==> src/rtl/text_writer.sv <==
// Character RAM write-port feeder for the text display: takes a byte stream, keeps
// a wrapping text cursor and issues registered single-cycle writes into the RAM.
//
//  state    | meaning
//  ---------|---------------------------------------------------------------
//  ST_CLEAR | writing BLANK to every cell, one per cycle; input not accepted
//  ST_IDLE  | accepting bytes; printable/BS produce writes, CR/LF/FF move the cursor
module text_writer #(
    parameter int         COLS   = 80,
    parameter int         ROWS   = 60,
    parameter int         ADDR_W = 13,
    parameter logic [7:0] BLANK  = 8'h20
) (
    input  logic              px_clk,
    input  logic              rst,
    input  logic [7:0]        in_data,
    input  logic              in_valid,
    output logic              in_ready,
    output logic              write_en,
    output logic [ADDR_W-1:0] waddr,
    output logic [7:0]        wdata,
    output logic [6:0]        cur_col,
    output logic [5:0]        cur_row,
    output logic              busy
);

    typedef enum logic {
        ST_CLEAR,
        ST_IDLE
    } state_t;

    localparam logic [6:0]        COL_LAST = 7'(COLS - 1);
    localparam logic [5:0]        ROW_LAST = 6'(ROWS - 1);
    localparam logic [ADDR_W-1:0] CLR_LAST = ADDR_W'(COLS * ROWS - 1);
    localparam logic [ADDR_W-1:0] COLS_A   = ADDR_W'(COLS);

    localparam logic [7:0] CH_BS = 8'h08;
    localparam logic [7:0] CH_LF = 8'h0A;
    localparam logic [7:0] CH_FF = 8'h0C;
    localparam logic [7:0] CH_CR = 8'h0D;

    state_t            state_q,    state_d;
    logic [ADDR_W-1:0] clr_addr_q, clr_addr_d;
    logic [6:0]        col_q,      col_d;
    logic [5:0]        row_q,      row_d;
    logic [ADDR_W-1:0] row_base_q, row_base_d;
    logic              write_en_q, write_en_d;
    logic [ADDR_W-1:0] waddr_q,    waddr_d;
    logic [7:0]        wdata_q,    wdata_d;
    logic              in_ready_q, in_ready_d;
    logic              busy_q,     busy_d;

    logic              accept;
    logic              printable;
    logic [ADDR_W-1:0] cur_addr;
    logic [5:0]        row_adv;
    logic [ADDR_W-1:0] row_base_adv;

    always_comb begin
        accept    = in_valid && in_ready_q && (state_q == ST_IDLE);
        printable = (in_data >= 8'h20) && (in_data <= 8'h7E);
        cur_addr  = row_base_q + ADDR_W'(col_q);

        // row_base follows cur_row*COLS by adding COLS per row, wrapping to 0
        if (row_q == ROW_LAST) begin
            row_adv      = 6'd0;
            row_base_adv = '0;
        end else begin
            row_adv      = row_q + 6'd1;
            row_base_adv = row_base_q + COLS_A;
        end
    end

    always_comb begin
        state_d    = state_q;
        clr_addr_d = clr_addr_q;
        col_d      = col_q;
        row_d      = row_q;
        row_base_d = row_base_q;
        write_en_d = 1'b0;
        waddr_d    = waddr_q;
        wdata_d    = wdata_q;
        in_ready_d = in_ready_q;
        busy_d     = busy_q;

        case (state_q)
            ST_CLEAR: begin
                write_en_d = 1'b1;
                waddr_d    = clr_addr_q;
                wdata_d    = BLANK;
                col_d      = 7'd0;
                row_d      = 6'd0;
                row_base_d = '0;
                if (clr_addr_q == CLR_LAST) begin
                    clr_addr_d = '0;
                    state_d    = ST_IDLE;
                    in_ready_d = 1'b1;
                    busy_d     = 1'b0;
                end else begin
                    clr_addr_d = clr_addr_q + ADDR_W'(1);
                    in_ready_d = 1'b0;
                    busy_d     = 1'b1;
                end
            end

            ST_IDLE: begin
                in_ready_d = 1'b1;
                busy_d     = 1'b0;
                if (accept) begin
                    if (printable) begin
                        write_en_d = 1'b1;
                        waddr_d    = cur_addr;
                        wdata_d    = in_data;
                        if (col_q == COL_LAST) begin
                            col_d      = 7'd0;
                            row_d      = row_adv;
                            row_base_d = row_base_adv;
                        end else begin
                            col_d = col_q + 7'd1;
                        end
                    end else begin
                        case (in_data)
                            CH_CR: col_d = 7'd0;
                            CH_LF: begin
                                row_d      = row_adv;
                                row_base_d = row_base_adv;
                            end
                            CH_BS: begin
                                // BS stops at column 0; it never backs into the previous row
                                if (col_q != 7'd0) begin
                                    col_d      = col_q - 7'd1;
                                    write_en_d = 1'b1;
                                    waddr_d    = cur_addr - ADDR_W'(1);
                                    wdata_d    = BLANK;
                                end
                            end
                            CH_FF: begin
                                col_d      = 7'd0;
                                row_d      = 6'd0;
                                row_base_d = '0;
                                state_d    = ST_CLEAR;
                                in_ready_d = 1'b0;
                                busy_d     = 1'b1;
                            end
                            default: ;
                        endcase
                    end
                end
            end

            default: begin
                state_d    = ST_CLEAR;
                clr_addr_d = '0;
                in_ready_d = 1'b0;
                busy_d     = 1'b1;
            end
        endcase
    end

    always_ff @(posedge px_clk) begin
        if (rst) begin
            state_q    <= ST_CLEAR;
            clr_addr_q <= '0;
            col_q      <= 7'd0;
            row_q      <= 6'd0;
            row_base_q <= '0;
            write_en_q <= 1'b0;
            waddr_q    <= '0;
            wdata_q    <= 8'h00;
            in_ready_q <= 1'b0;
            busy_q     <= 1'b1;
        end else begin
            state_q    <= state_d;
            clr_addr_q <= clr_addr_d;
            col_q      <= col_d;
            row_q      <= row_d;
            row_base_q <= row_base_d;
            write_en_q <= write_en_d;
            waddr_q    <= waddr_d;
            wdata_q    <= wdata_d;
            in_ready_q <= in_ready_d;
            busy_q     <= busy_d;
        end
    end

    assign in_ready = in_ready_q;
    assign write_en = write_en_q;
    assign waddr    = waddr_q;
    assign wdata    = wdata_q;
    assign cur_col  = col_q;
    assign cur_row  = row_q;
    assign busy     = busy_q;

endmodule
==> config.mk <==
export PLATFORM = ihp-sg13g2
export DESIGN_NAME = text_writer
export DESIGN_NICKNAME = d
export VERILOG_FILES = /design/src/rtl/text_writer.sv
export SDC_FILE = /design/constraint.sdc
export NUM_CORES = 1
export LEC_CHECK = 0
export BUFFER_PORTS_ARGS = -buffer_cell sg13g2_buf_2
export CELL_PAD_IN_SITES_DETAIL_PLACEMENT = 1
export CELL_PAD_IN_SITES_GLOBAL_PLACEMENT = 2
export CORE_ASPECT_RATIO = 1.1
export CORE_MARGIN = 35
export CORE_UTILIZATION = 40
export CTS_BUF_LIST = sg13g2_buf_8 sg13g2_buf_16
export DETAILED_ROUTE_END_ITERATION = 8
export GPL_ROUTABILITY_DRIVEN = 1
export GPL_TIMING_DRIVEN = 0
export HOLD_SLACK_MARGIN = 0.15
export PLACE_DENSITY_LB_ADDON = 0.15
export SYNTH_ARGS = -nofsm -noshare
export SYNTH_HDL_FRONTEND = slang
export SYNTH_SLANG_ARGS = --single-unit
export TNS_END_PERCENT = 50
==> constraint.sdc <==
create_clock -name px_clk -period 5.28 [get_ports px_clk]
set_clock_uncertainty 0.2 [all_clocks]
set_input_delay 1.584 -clock px_clk [delete_from_list [all_inputs] [get_ports px_clk]]
set_output_delay 1.584 -clock px_clk [all_outputs]
set_load 0.02 [all_outputs]
==> ihp-sg13g2_excerpts/config.mk <==
# Some lines of ihp-sg13g2/config.mk
# A value set with ?= is a default, which the design's own settings replace.
export DONT_USE_CELLS += \
sg13g2_lgcp_1 \
sg13g2_sighold \
sg13g2_slgcp_1 \
sg13g2_dfrbp_2
export MIN_ROUTING_LAYER    ?= Metal2
export MAX_ROUTING_LAYER    ?= Metal5
==> ihp-sg13g2_excerpts/tech.lef <==
# Some lines of ihp-sg13g2/lef/sg13g2_tech.lef
LAYER Metal1
  TYPE ROUTING ;
  DIRECTION HORIZONTAL ;
  PITCH 0.42 ;
  WIDTH 0.16 ;
END Metal1
LAYER Metal2
  TYPE ROUTING ;
  DIRECTION VERTICAL ;
  PITCH 0.48 ;
  WIDTH 0.20 ;
END Metal2
LAYER Metal3
  TYPE ROUTING ;
  DIRECTION HORIZONTAL ;
  PITCH 0.42 ;
  WIDTH 0.20 ;
END Metal3
LAYER Metal4
  TYPE ROUTING ;
  DIRECTION VERTICAL ;
  PITCH 0.48 ;
  WIDTH 0.20 ;
END Metal4
LAYER Metal5
  TYPE ROUTING ;
  DIRECTION HORIZONTAL ;
  PITCH 0.42 ;
  WIDTH 0.20 ;
END Metal5
# Some lines of ihp-sg13g2/lef/sg13g2_stdcell.lef
SITE CoreSite
  CLASS CORE ;
  SIZE 0.48 BY 3.78 ;
END CoreSite
==> ihp-sg13g2_excerpts/setRC.tcl <==
# Some lines of ihp-sg13g2/setRC.tcl
# Resistance in kohm and capacitance in pF, per um of wire. Final timing uses extracted values instead.
set_layer_rc -layer Metal2 -resistance 2.53519E-03 -capacitance 1.69121E-04
set_layer_rc -layer Metal3 -resistance 1.54329E-03 -capacitance 1.82832E-04
set_layer_rc -layer Metal4 -resistance 6.31424E-04 -capacitance 1.66454E-04
set_layer_rc -layer Metal5 -resistance 6.84051E-04 -capacitance 8.57431E-05
set_wire_rc -signal -resistance 2.07259E-03 -capacitance 1.73072E-04
set_wire_rc -clock -resistance 2.48603E-03 -capacitance 1.44812E-04
==> ihp-sg13g2_excerpts/cells.lib <==
/* An excerpt, not the whole library; the values are those that the flow read. Cells: for some kinds
   of gate, the type with the most instances after synthesis. Some cells of the worst setup path
   after layout are included. Delay tables are given for some arcs of that path. Where several
   tables fit an arc's edges, the slowest sets its delay; tables that set no delay on this path are
   left out. Further tables are examples, with their first few index points only. Other cells,
   attributes and tables are omitted. */
/* ihp-sg13g2/lib/sg13g2_stdcell_typ_1p20V_25C.lib */
library (sg13g2_stdcell_typ_1p20V_25C) {
  delay_model : table_lookup;
  capacitive_load_unit (1,pf);
  leakage_power_unit : "1pW";
  time_unit : "1ns";
  voltage_unit : "1V";
  nom_temperature : 25;
  nom_voltage : 1.2;
  operating_conditions (sg13g2_stdcell_typ_1p20V_25C) {
    process : 1;
    temperature : 25;
    voltage : 1.2;
  }
  lu_table_template (TIMING_DELAY_7x7ds1) {
    variable_1 : input_net_transition;
    variable_2 : total_output_net_capacitance;
  }
  power_lut_template (passive_POWER_7x1ds1) {
    variable_1 : input_transition_time;
  }
  cell (sg13g2_a21o_1) {
    area : 12.7008;
    pin (X) {
      direction : "output";
      function : "((A1*A2)+B1)";
      timing () {
        related_pin : "B1";
        timing_sense : positive_unate;
        timing_type : combinational;
        when : "(A1 * !A2)";
        cell_fall (TIMING_DELAY_7x7ds1) {
          index_1 ("0.0186, 0.0966, 0.174, 0.3294, 0.6408, 1.263, 2.5074");
          index_2 ("0.001, 0.0234, 0.039, 0.0648, 0.108, 0.18, 0.3");
          values ( \
            "0.0901402, 0.154753, 0.190701, 0.248833, 0.345181, 0.505336, 0.771759", \
            "0.12255, 0.187535, 0.223801, 0.282021, 0.378277, 0.538487, 0.805015", \
            "0.146158, 0.212662, 0.249121, 0.307515, 0.404032, 0.564307, 0.83072", \
            "0.180788, 0.24963, 0.286374, 0.344934, 0.441959, 0.602351, 0.869126", \
            "0.228856, 0.303456, 0.340949, 0.39918, 0.496167, 0.656833, 0.923722", \
            "0.291131, 0.376099, 0.414691, 0.472539, 0.569275, 0.729958, 0.997325", \
            "0.370661, 0.475097, 0.517637, 0.578478, 0.676273, 0.835808, 1.10286" \
          );
        }
      }
    }
    pin (A1) {
      direction : "input";
      capacitance : 0.00271758;
      rise_capacitance : 0.00270998;
      fall_capacitance : 0.00272519;
    }
    pin (A2) {
      direction : "input";
      capacitance : 0.00280734;
      rise_capacitance : 0.00285139;
      fall_capacitance : 0.00276328;
    }
    pin (B1) {
      direction : "input";
      capacitance : 0.00263163;
      rise_capacitance : 0.00269596;
      fall_capacitance : 0.00256731;
    }
  }
  cell (sg13g2_a21oi_1) {
    area : 9.072;
    cell_leakage_power : 114.477;
    pin (Y) {
      direction : "output";
      function : "!((A1*A2)+B1)";
    }
    pin (A1) {
      direction : "input";
      capacitance : 0.00301392;
      rise_capacitance : 0.00298592;
      fall_capacitance : 0.00304192;
    }
    pin (A2) {
      direction : "input";
      capacitance : 0.00304949;
      rise_capacitance : 0.00309582;
      fall_capacitance : 0.00300316;
    }
    pin (B1) {
      direction : "input";
      capacitance : 0.00287829;
      rise_capacitance : 0.0029488;
      fall_capacitance : 0.00280779;
    }
  }
  cell (sg13g2_and3_1) {
    area : 12.7008;
    pin (X) {
      direction : "output";
      function : "(A*B*C)";
      timing () {
        related_pin : "B";
        timing_sense : positive_unate;
        timing_type : combinational;
        cell_fall (TIMING_DELAY_7x7ds1) {
          index_1 ("0.0186, 0.0966, 0.174, 0.3294, 0.6408, 1.263, 2.5074");
          index_2 ("0.001, 0.0234, 0.039, 0.0648, 0.108, 0.18, 0.3");
          values ( \
            "0.0656577, 0.1233, 0.158554, 0.216025, 0.312122, 0.472035, 0.738394", \
            "0.102498, 0.161188, 0.196473, 0.254147, 0.350312, 0.510173, 0.776378", \
            "0.126763, 0.187159, 0.222501, 0.280332, 0.376346, 0.536444, 0.802641", \
            "0.161503, 0.22569, 0.261164, 0.319097, 0.415339, 0.575236, 0.841622", \
            "0.20901, 0.28044, 0.316142, 0.374215, 0.47055, 0.62985, 0.896479", \
            "0.266823, 0.351106, 0.388785, 0.446504, 0.542639, 0.702145, 0.968107", \
            "0.333945, 0.437544, 0.479415, 0.539161, 0.636429, 0.795597, 1.06211" \
          );
        }
      }
    }
    pin (A) {
      direction : "input";
      capacitance : 0.00253572;
      rise_capacitance : 0.0025286;
      fall_capacitance : 0.00254283;
    }
    pin (B) {
      direction : "input";
      capacitance : 0.00251441;
      rise_capacitance : 0.00255653;
      fall_capacitance : 0.00247229;
    }
    pin (C) {
      direction : "input";
      capacitance : 0.00252248;
      rise_capacitance : 0.00257661;
      fall_capacitance : 0.00246835;
    }
  }
  cell (sg13g2_buf_1) {
    area : 7.2576;
    pin (X) {
      direction : "output";
      function : "A";
      timing () {
        related_pin : "A";
        timing_sense : positive_unate;
        timing_type : combinational;
        cell_rise (TIMING_DELAY_7x7ds1) {
          index_1 ("0.0186, 0.0966, 0.174, 0.3294, 0.6408, 1.263, 2.5074");
          index_2 ("0.001, 0.0234, 0.039, 0.0648, 0.108, 0.18, 0.3");
          values ( \
            "0.0497009, 0.115315, 0.158891, 0.230819, 0.350969, 0.551218, 0.884669", \
            "0.0829743, 0.149228, 0.192875, 0.26469, 0.385024, 0.585176, 0.91895", \
            "0.103788, 0.170779, 0.214343, 0.286279, 0.406452, 0.606907, 0.940268", \
            "0.132908, 0.202704, 0.246186, 0.317797, 0.437829, 0.63809, 0.971759", \
            "0.172056, 0.249008, 0.292117, 0.363637, 0.483223, 0.683356, 1.01661", \
            "0.224761, 0.315172, 0.358203, 0.429152, 0.5489, 0.747993, 1.08054", \
            "0.295565, 0.406667, 0.45348, 0.525325, 0.64542, 0.845755, 1.1786" \
          );
        }
      }
    }
    pin (A) {
      direction : "input";
      capacitance : 0.00226339;
      rise_capacitance : 0.00229273;
      fall_capacitance : 0.00223405;
    }
  }
  cell (sg13g2_dfrbpq_1) {
    area : 48.9888;
    cell_leakage_power : 510.516;
    pin (Q) {
      direction : "output";
      function : "IQ";
    }
    pin (CLK) {
      direction : "input";
      capacitance : 0.00276968;
      rise_capacitance : 0.00296935;
      fall_capacitance : 0.00253673;
      internal_power () {
        rise_power (passive_POWER_7x1ds1) {
          index_1 ("0.0186, 0.0966, 0.174");
          values ( \
            "0.0110468, 0.0106605, 0.0106869" \
          );
        }
      }
    }
    pin (D) {
      direction : "input";
      capacitance : 0.00141962;
      rise_capacitance : 0.00140953;
      fall_capacitance : 0.00142972;
    }
    pin (RESET_B) {
      direction : "input";
      capacitance : 0.00508666;
      rise_capacitance : 0.00509659;
      fall_capacitance : 0.00507838;
    }
    ff (IQ,IQN) {
      clear : "RESET_B'";
      clocked_on : "CLK";
      next_state : "D";
    }
  }
  cell (sg13g2_nand2_1) {
    area : 7.2576;
    cell_leakage_power : 81.2456;
    pin (Y) {
      direction : "output";
      function : "!(A*B)";
    }
    pin (A) {
      direction : "input";
      capacitance : 0.00288593;
      rise_capacitance : 0.00292764;
      fall_capacitance : 0.00284422;
    }
    pin (B) {
      direction : "input";
      capacitance : 0.00297812;
      rise_capacitance : 0.00309603;
      fall_capacitance : 0.0028602;
    }
  }
  cell (sg13g2_nor2_1) {
    area : 7.2576;
    cell_leakage_power : 82.9235;
    pin (Y) {
      direction : "output";
      function : "!(A+B)";
    }
    pin (A) {
      direction : "input";
      capacitance : 0.00304068;
      rise_capacitance : 0.00301218;
      fall_capacitance : 0.00306918;
    }
    pin (B) {
      direction : "input";
      capacitance : 0.00291906;
      rise_capacitance : 0.00299277;
      fall_capacitance : 0.00284534;
    }
  }
  cell (sg13g2_o21ai_1) {
    area : 9.072;
    cell_leakage_power : 126.64;
    pin (Y) {
      direction : "output";
      function : "!((A1+A2)*B1)";
    }
    pin (A1) {
      direction : "input";
      capacitance : 0.00337155;
      rise_capacitance : 0.00346418;
      fall_capacitance : 0.00327892;
    }
    pin (A2) {
      direction : "input";
      capacitance : 0.0033406;
      rise_capacitance : 0.00352754;
      fall_capacitance : 0.00315366;
    }
    pin (B1) {
      direction : "input";
      capacitance : 0.00320963;
      rise_capacitance : 0.00329962;
      fall_capacitance : 0.00311964;
    }
  }
}
The excerpt's cells in the synthesized netlist
instances and area
  cell type         number  area of all instances (µm²)
  nor2_1            71      515.3
  dfrbpq_1          62      3,037.3
  nand2_1           48      348.4
  a21oi_1           40      362.9
  o21ai_1           32      290.3
  buf_1             18      130.6
  a21o_1            9       114.3
  and3_1            7       88.9
  other types (32)  264     3,016.6
  total             551     7,904.6

Cell delays on the worst setup path of the routed design
With extracted wires. A load is pins plus wire; the timer also models wire resistance, so a delay can differ from the table's value at that load.

launch
  path type = input port to flip-flop
  arrival at the input port = 1.5840 ns

arcs
  cell type  pins   transitions  wire delay to the input (ns)  input transition (ns)  fanout  output load (pF)  cell delay (ns)  output arrival (ns)
  buf_2      A->X   fall->fall   0.0002                        0.0003                 5       0.0359            0.0985           1.6826
  and3_1     B->X   fall->fall   0.0011                        0.0669                 1       0.0054            0.1000           1.7837
  a221oi_1   B2->Y  fall->rise   0.0001                        0.0291                 3       0.0253            0.3274           2.1112
  buf_8      A->X   rise->rise   0.0003                        0.3679                 3       0.0150            0.1660           2.2776
  buf_1      A->X   rise->rise   0.0000                        0.0374                 8       0.0471            0.1893           2.4670
  and2_1     B->X   rise->rise   0.0006                        0.1967                 1       0.0026            0.1324           2.6000
  buf_1      A->X   rise->rise   0.0000                        0.0296                 4       0.0193            0.1078           2.7078
  buf_2      A->X   rise->rise   0.0001                        0.0859                 3       0.0160            0.1114           2.8194
  buf_1      A->X   rise->rise   0.0001                        0.0447                 8       0.0471            0.1925           3.0119
  a221oi_1   A2->Y  rise->fall   0.0004                        0.1965                 1       0.0067            0.1470           3.1594
  a21o_1     B1->X  fall->fall   0.0001                        0.1037                 1       0.0048            0.1359           3.2953
  a21oi_1    A2->Y  fall->rise   0.0000                        0.0331                 1       0.0128            0.1298           3.4251

end of the path
  arrival = 3.4254 ns
  data required time = 5.2145 ns
  setup slack = 1.7891 ns

==> impl_metrics.py <==
metrics = {
    "status": {
        "status": "finished with violations",
        "failed_checks": "max-fanout violations",
    },
    "clock_tree": {
        "cts-htree-levels": 4,
        "clk_pin_slew_ps": 30,
        "cts_sinks": 62,
        "clock_path_buffers": 2,
        "cts_tree": "done",
        "cts_buffers": 17,
        "clk_latency_ps": 310,
        "cts-root-buf": "buf_8",
        "post-cts-setup-buffers": 0,
    },
    "timing": {
        "finalCritPeriodShare_pct": 66.1,
        "hold_viol_final": 0,
        "max_clock_freq_mhz": 286,
        "rsz0062_at_grt": "no",
        "tightest_slew_ps": 368,
        "setup_tns_ps": 0,
        "drv_fanout": 1,
        "setup_viol": 0,
        "min_period_ps": 3490,
        "slew_headroom_pct": 85.3,
        "drv_slew": 0,
    },
    "route": {
        "first_pass_iters": 4,
        "via_per_inst": 5.88,
        "remaining_drc_errors": 0,
        "vias": 4243,
        "wl_per_cell_um": 27.2,
        "routed_wl_um": 19600,
        "drt-initial-drc-count": 251,
        "drtAntennaViolNets": 0,
    },
    "synthesis": {
        "synth-seq-cells": 62,
        "synthTopCellsByArea": "dfrbpq_1 38%, nor2_1 6.5%, a21oi_1 4.6%",
        "ys_seq_area_share_pct": 38.4,
        "ys_types": 40,
        "syn_inst": 551,
        "synthesis.area_um2": 7910,
        "synth_top_area_share_pct": 38.4,
        "yosys_warnings": 1,
        "yosysTopAreaCell": "dfrbpq_1",
        "synth_ff_type": "dfrbpq_1",
        "synth_area_per_cell_um2": 14.3,
    },
    "power": {
        "swShare_pct": 16.2,
        "switchingPower_uw": 215,
        "p_leak_nw": 567,
        "powerDensity_nw_per_um2": 133,
        "vdd.ir_drop.worst_v": 0.00939,
        "p_seq_share_pct": 48.3,
        "internal_power_mw": 1.11,
        "clkPwrFrac_pct": 48.4,
        "combPwrFrac_pct": 3.3,
    },
    "final_layout": {
        "post-route-util_pct": 51.9,
        "stdcell_area_um2": 9980,
        "syn_to_final_growth_pct": 26.2,
        "diodes": 0,
        "num-nets-final": 732,
        "fillers": 1365,
        "final_layout_size_suffix_gt1_share_pct": 15.1,
    },
    "worst_setup_path": {
        "critPathRequiredTime_ps": 5210,
        "cp.arrival_ps": 3430,
        "critPathMaxFanout": 8,
        "cp-start-kind": "input pin",
        "crit_type": "in2reg",
        "endpoint_kind": "flip-flop",
    },
    "floorplanning": {
        "start_util_pct": 41.1,
        "core_um2": 19200,
        "die_w_um": 204,
        "die-area_um2": 44400,
        "io_pins": 48,
        "rows": 38,
        "die_y_um": 217,
        "taps": 0,
    },
    "placed_design": {
        "portBuffers": 45,
        "hpwl_um": 15400,
        "gp_congestion": 0.487,
        "post_dp_cell_area_um2": 8970,
    },
    "grt": {
        "grt_pass1_vias": 4515,
        "grt_use_total_pct": 5.97,
        "grt_max_degree": 17,
        "grt_pass1_wl_um": 30600,
        "gr-total-overflow": 0,
        "antenna_found_initial": 0,
    },
    "hold_path": {
        "hold_class": "reg2reg",
    },
    "flow_run": {
        "max_cap_violations": 0,
    },
}
routing by layer:
| metal | vias up | track usage [%] | wire length [um] |
|---|---|---|---|
| Metal5 | - | 0 | 0 |
| Metal4 | 0 | 0 | 482 |
| Metal3 | 70 | 9.42 | 8550 |
| Metal2 | 1944 | 15.0 | 10600 |
| Metal1 | 2229 | - | - |
flip-flops by register name (all words and copies together) (netlist names):
signal,flops
clr_addr_q,13
row_base_q,13
waddr,13
cur_col,7
wdata,7
cur_row,6
busy,1
in_ready,1
write_en,1
cell type report:
| type | instances | area, um2 | share of cell area [%] |
|---|---|---|---|
| clock inverter | 2 | 10.9 | 0.109 |
| multi-input combinational | 411 | 4150 | 41.6 |
| sequential | 62 | 3040 | 30.4 |
| buffer | 49 | 557 | 5.58 |
| inverter | 27 | 149 | 1.49 |
| tie | 63 | 457 | 4.58 |
| timing repair buffer | 90 | 871 | 8.73 |
| clock buffer | 17 | 749 | 7.51 |
power groups by stage:
| stage | registers (mW) | clock network, mW | logic [mW] |
|---|---|---|---|
| final | 0.641 | 0.641 | 0.0432 |
| after global routing | 0.640 | 0.674 | 0.0483 |
| after CTS | 0.640 | 0.652 | 0.0428 |
| after detailed placement | 0.646 | 0 | 0.0400 |
| after global placement | 0.646 | 0 | 0.0372 |
| after floorplan | 0.647 | 0 | 0.0241 |
repair_timing:
action / 4_1_cts / 5_1_grt
resized for setup: 0 / 0
endpoints found under the hold margin: 15 / 0
hold buffers: 15 / 0
critical path, stage by stage:
cell and delay [ps]:
buf_2 100, and3_1 100, a221oi_1 330, buf_8 170, buf_1 190, and2_1 130, buf_1 110, buf_2 110
buf_1 190, a221oi_1 150, a21o_1 140, a21oi_1 130
stage by stage:
| stage | std cells | hold slack, ps | setup WS [ps] | power, mW |
|---|---|---|---|---|
| floorplan | 612 | 77.4 | 2130 | 0.671 |
| finish | 721 | 150 | 1790 | 1.32 |
| CTS | 721 | 152 | 1800 | 1.34 |
| global route | 721 | 171 | 1680 | 1.36 |
| global placement | 657 | 80.7 | 1850 | 0.683 |
| detailed placement | 687 | 91.3 | 1490 | 0.686 |
cell families after synthesis:
group,Yosys count,share of synthesized area (%)
AO/OA/AOI/OAI,109,14.0
AND/OR/NAND/NOR,263,30.6
other,2,0.184
flip-flops,62,38.4
buffers and inverters,76,8.93
multiplexers,5,1.65
XOR/XNOR,34,6.24
final timing paths:
check                                             endpoint  slack, ps  cells after the start                        from
worst min register to register  clr_addr_q[2]$_SDFFE_PP0N_        150                      2  clr_addr_q[2]$_SDFFE_PP0N_
worst max-delay path               cur_col[2]$_SDFFE_PP0P_       1790                     12                  in_data[1]
worst max register to register      waddr[11]$_SDFFE_PP0P_       2740                     14     cur_col[1]$_SDFFE_PP0P_
worst min-delay path            clr_addr_q[2]$_SDFFE_PP0N_        150                      2  clr_addr_q[2]$_SDFFE_PP0N_
synth_stat cells, types with 5 or more instances:
cell type / n
nor2_1: 71
dfrbpq_1: 62
nand2_1: 48
a21oi_1: 40
o21ai_1: 32
nand3_1: 30
inv_1: 26
nor3_1: 22
xnor2_1: 21
a22oi_1: 19
buf_1: 18
buf_2: 16
xor2_1: 13
and2_1: 11
or3_1: 11
nand2b_1: 10
a21o_1: 9
a221oi_1: 8
buf_4: 8
nor2b_1: 8
and3_1: 7
buf_8: 7
nor4_1: 7
or4_1: 7
and4_1: 5
nand4_1: 5
cells in the final DEF, fill, tap and decap left out, types with 2 or more instances in the layout:
master         netlist  layout
mux2_1               3       3
nand4_1              5       5
buf_8                7       8
dlygate4sd3_1        0      15
nor4_1               7       7
nand3b_1             4       4
o21ai_1             32      32
a21o_1               9       9
nor3_1              22      22
and3_1               7       7
or4_1                7       7
nor4_2               3       3
nor2_1              71      71
nand2b_1            10      10
buf_1               18      48
buf_16               0      16
buf_4                8       8
and2_1              11      11
nand3_1             30      30
a22oi_1             19      19
nor3_2               3       3
nor2_2               4       4
nand2_2              2       2
nand2_1             48      48
dfrbpq_1            62      62
tiehi                1      62
xnor2_1             21      21
and4_1               5       5
a221oi_1             8       8
or3_1               11      11
buf_2               16      61
or2_1                3       3
inv_1               26      28
a21oi_1             40      40
nor2b_1              8       8
mux4_1               2       2
xor2_1              13      13
Note: power is estimated with default switching activity, not from simulation.
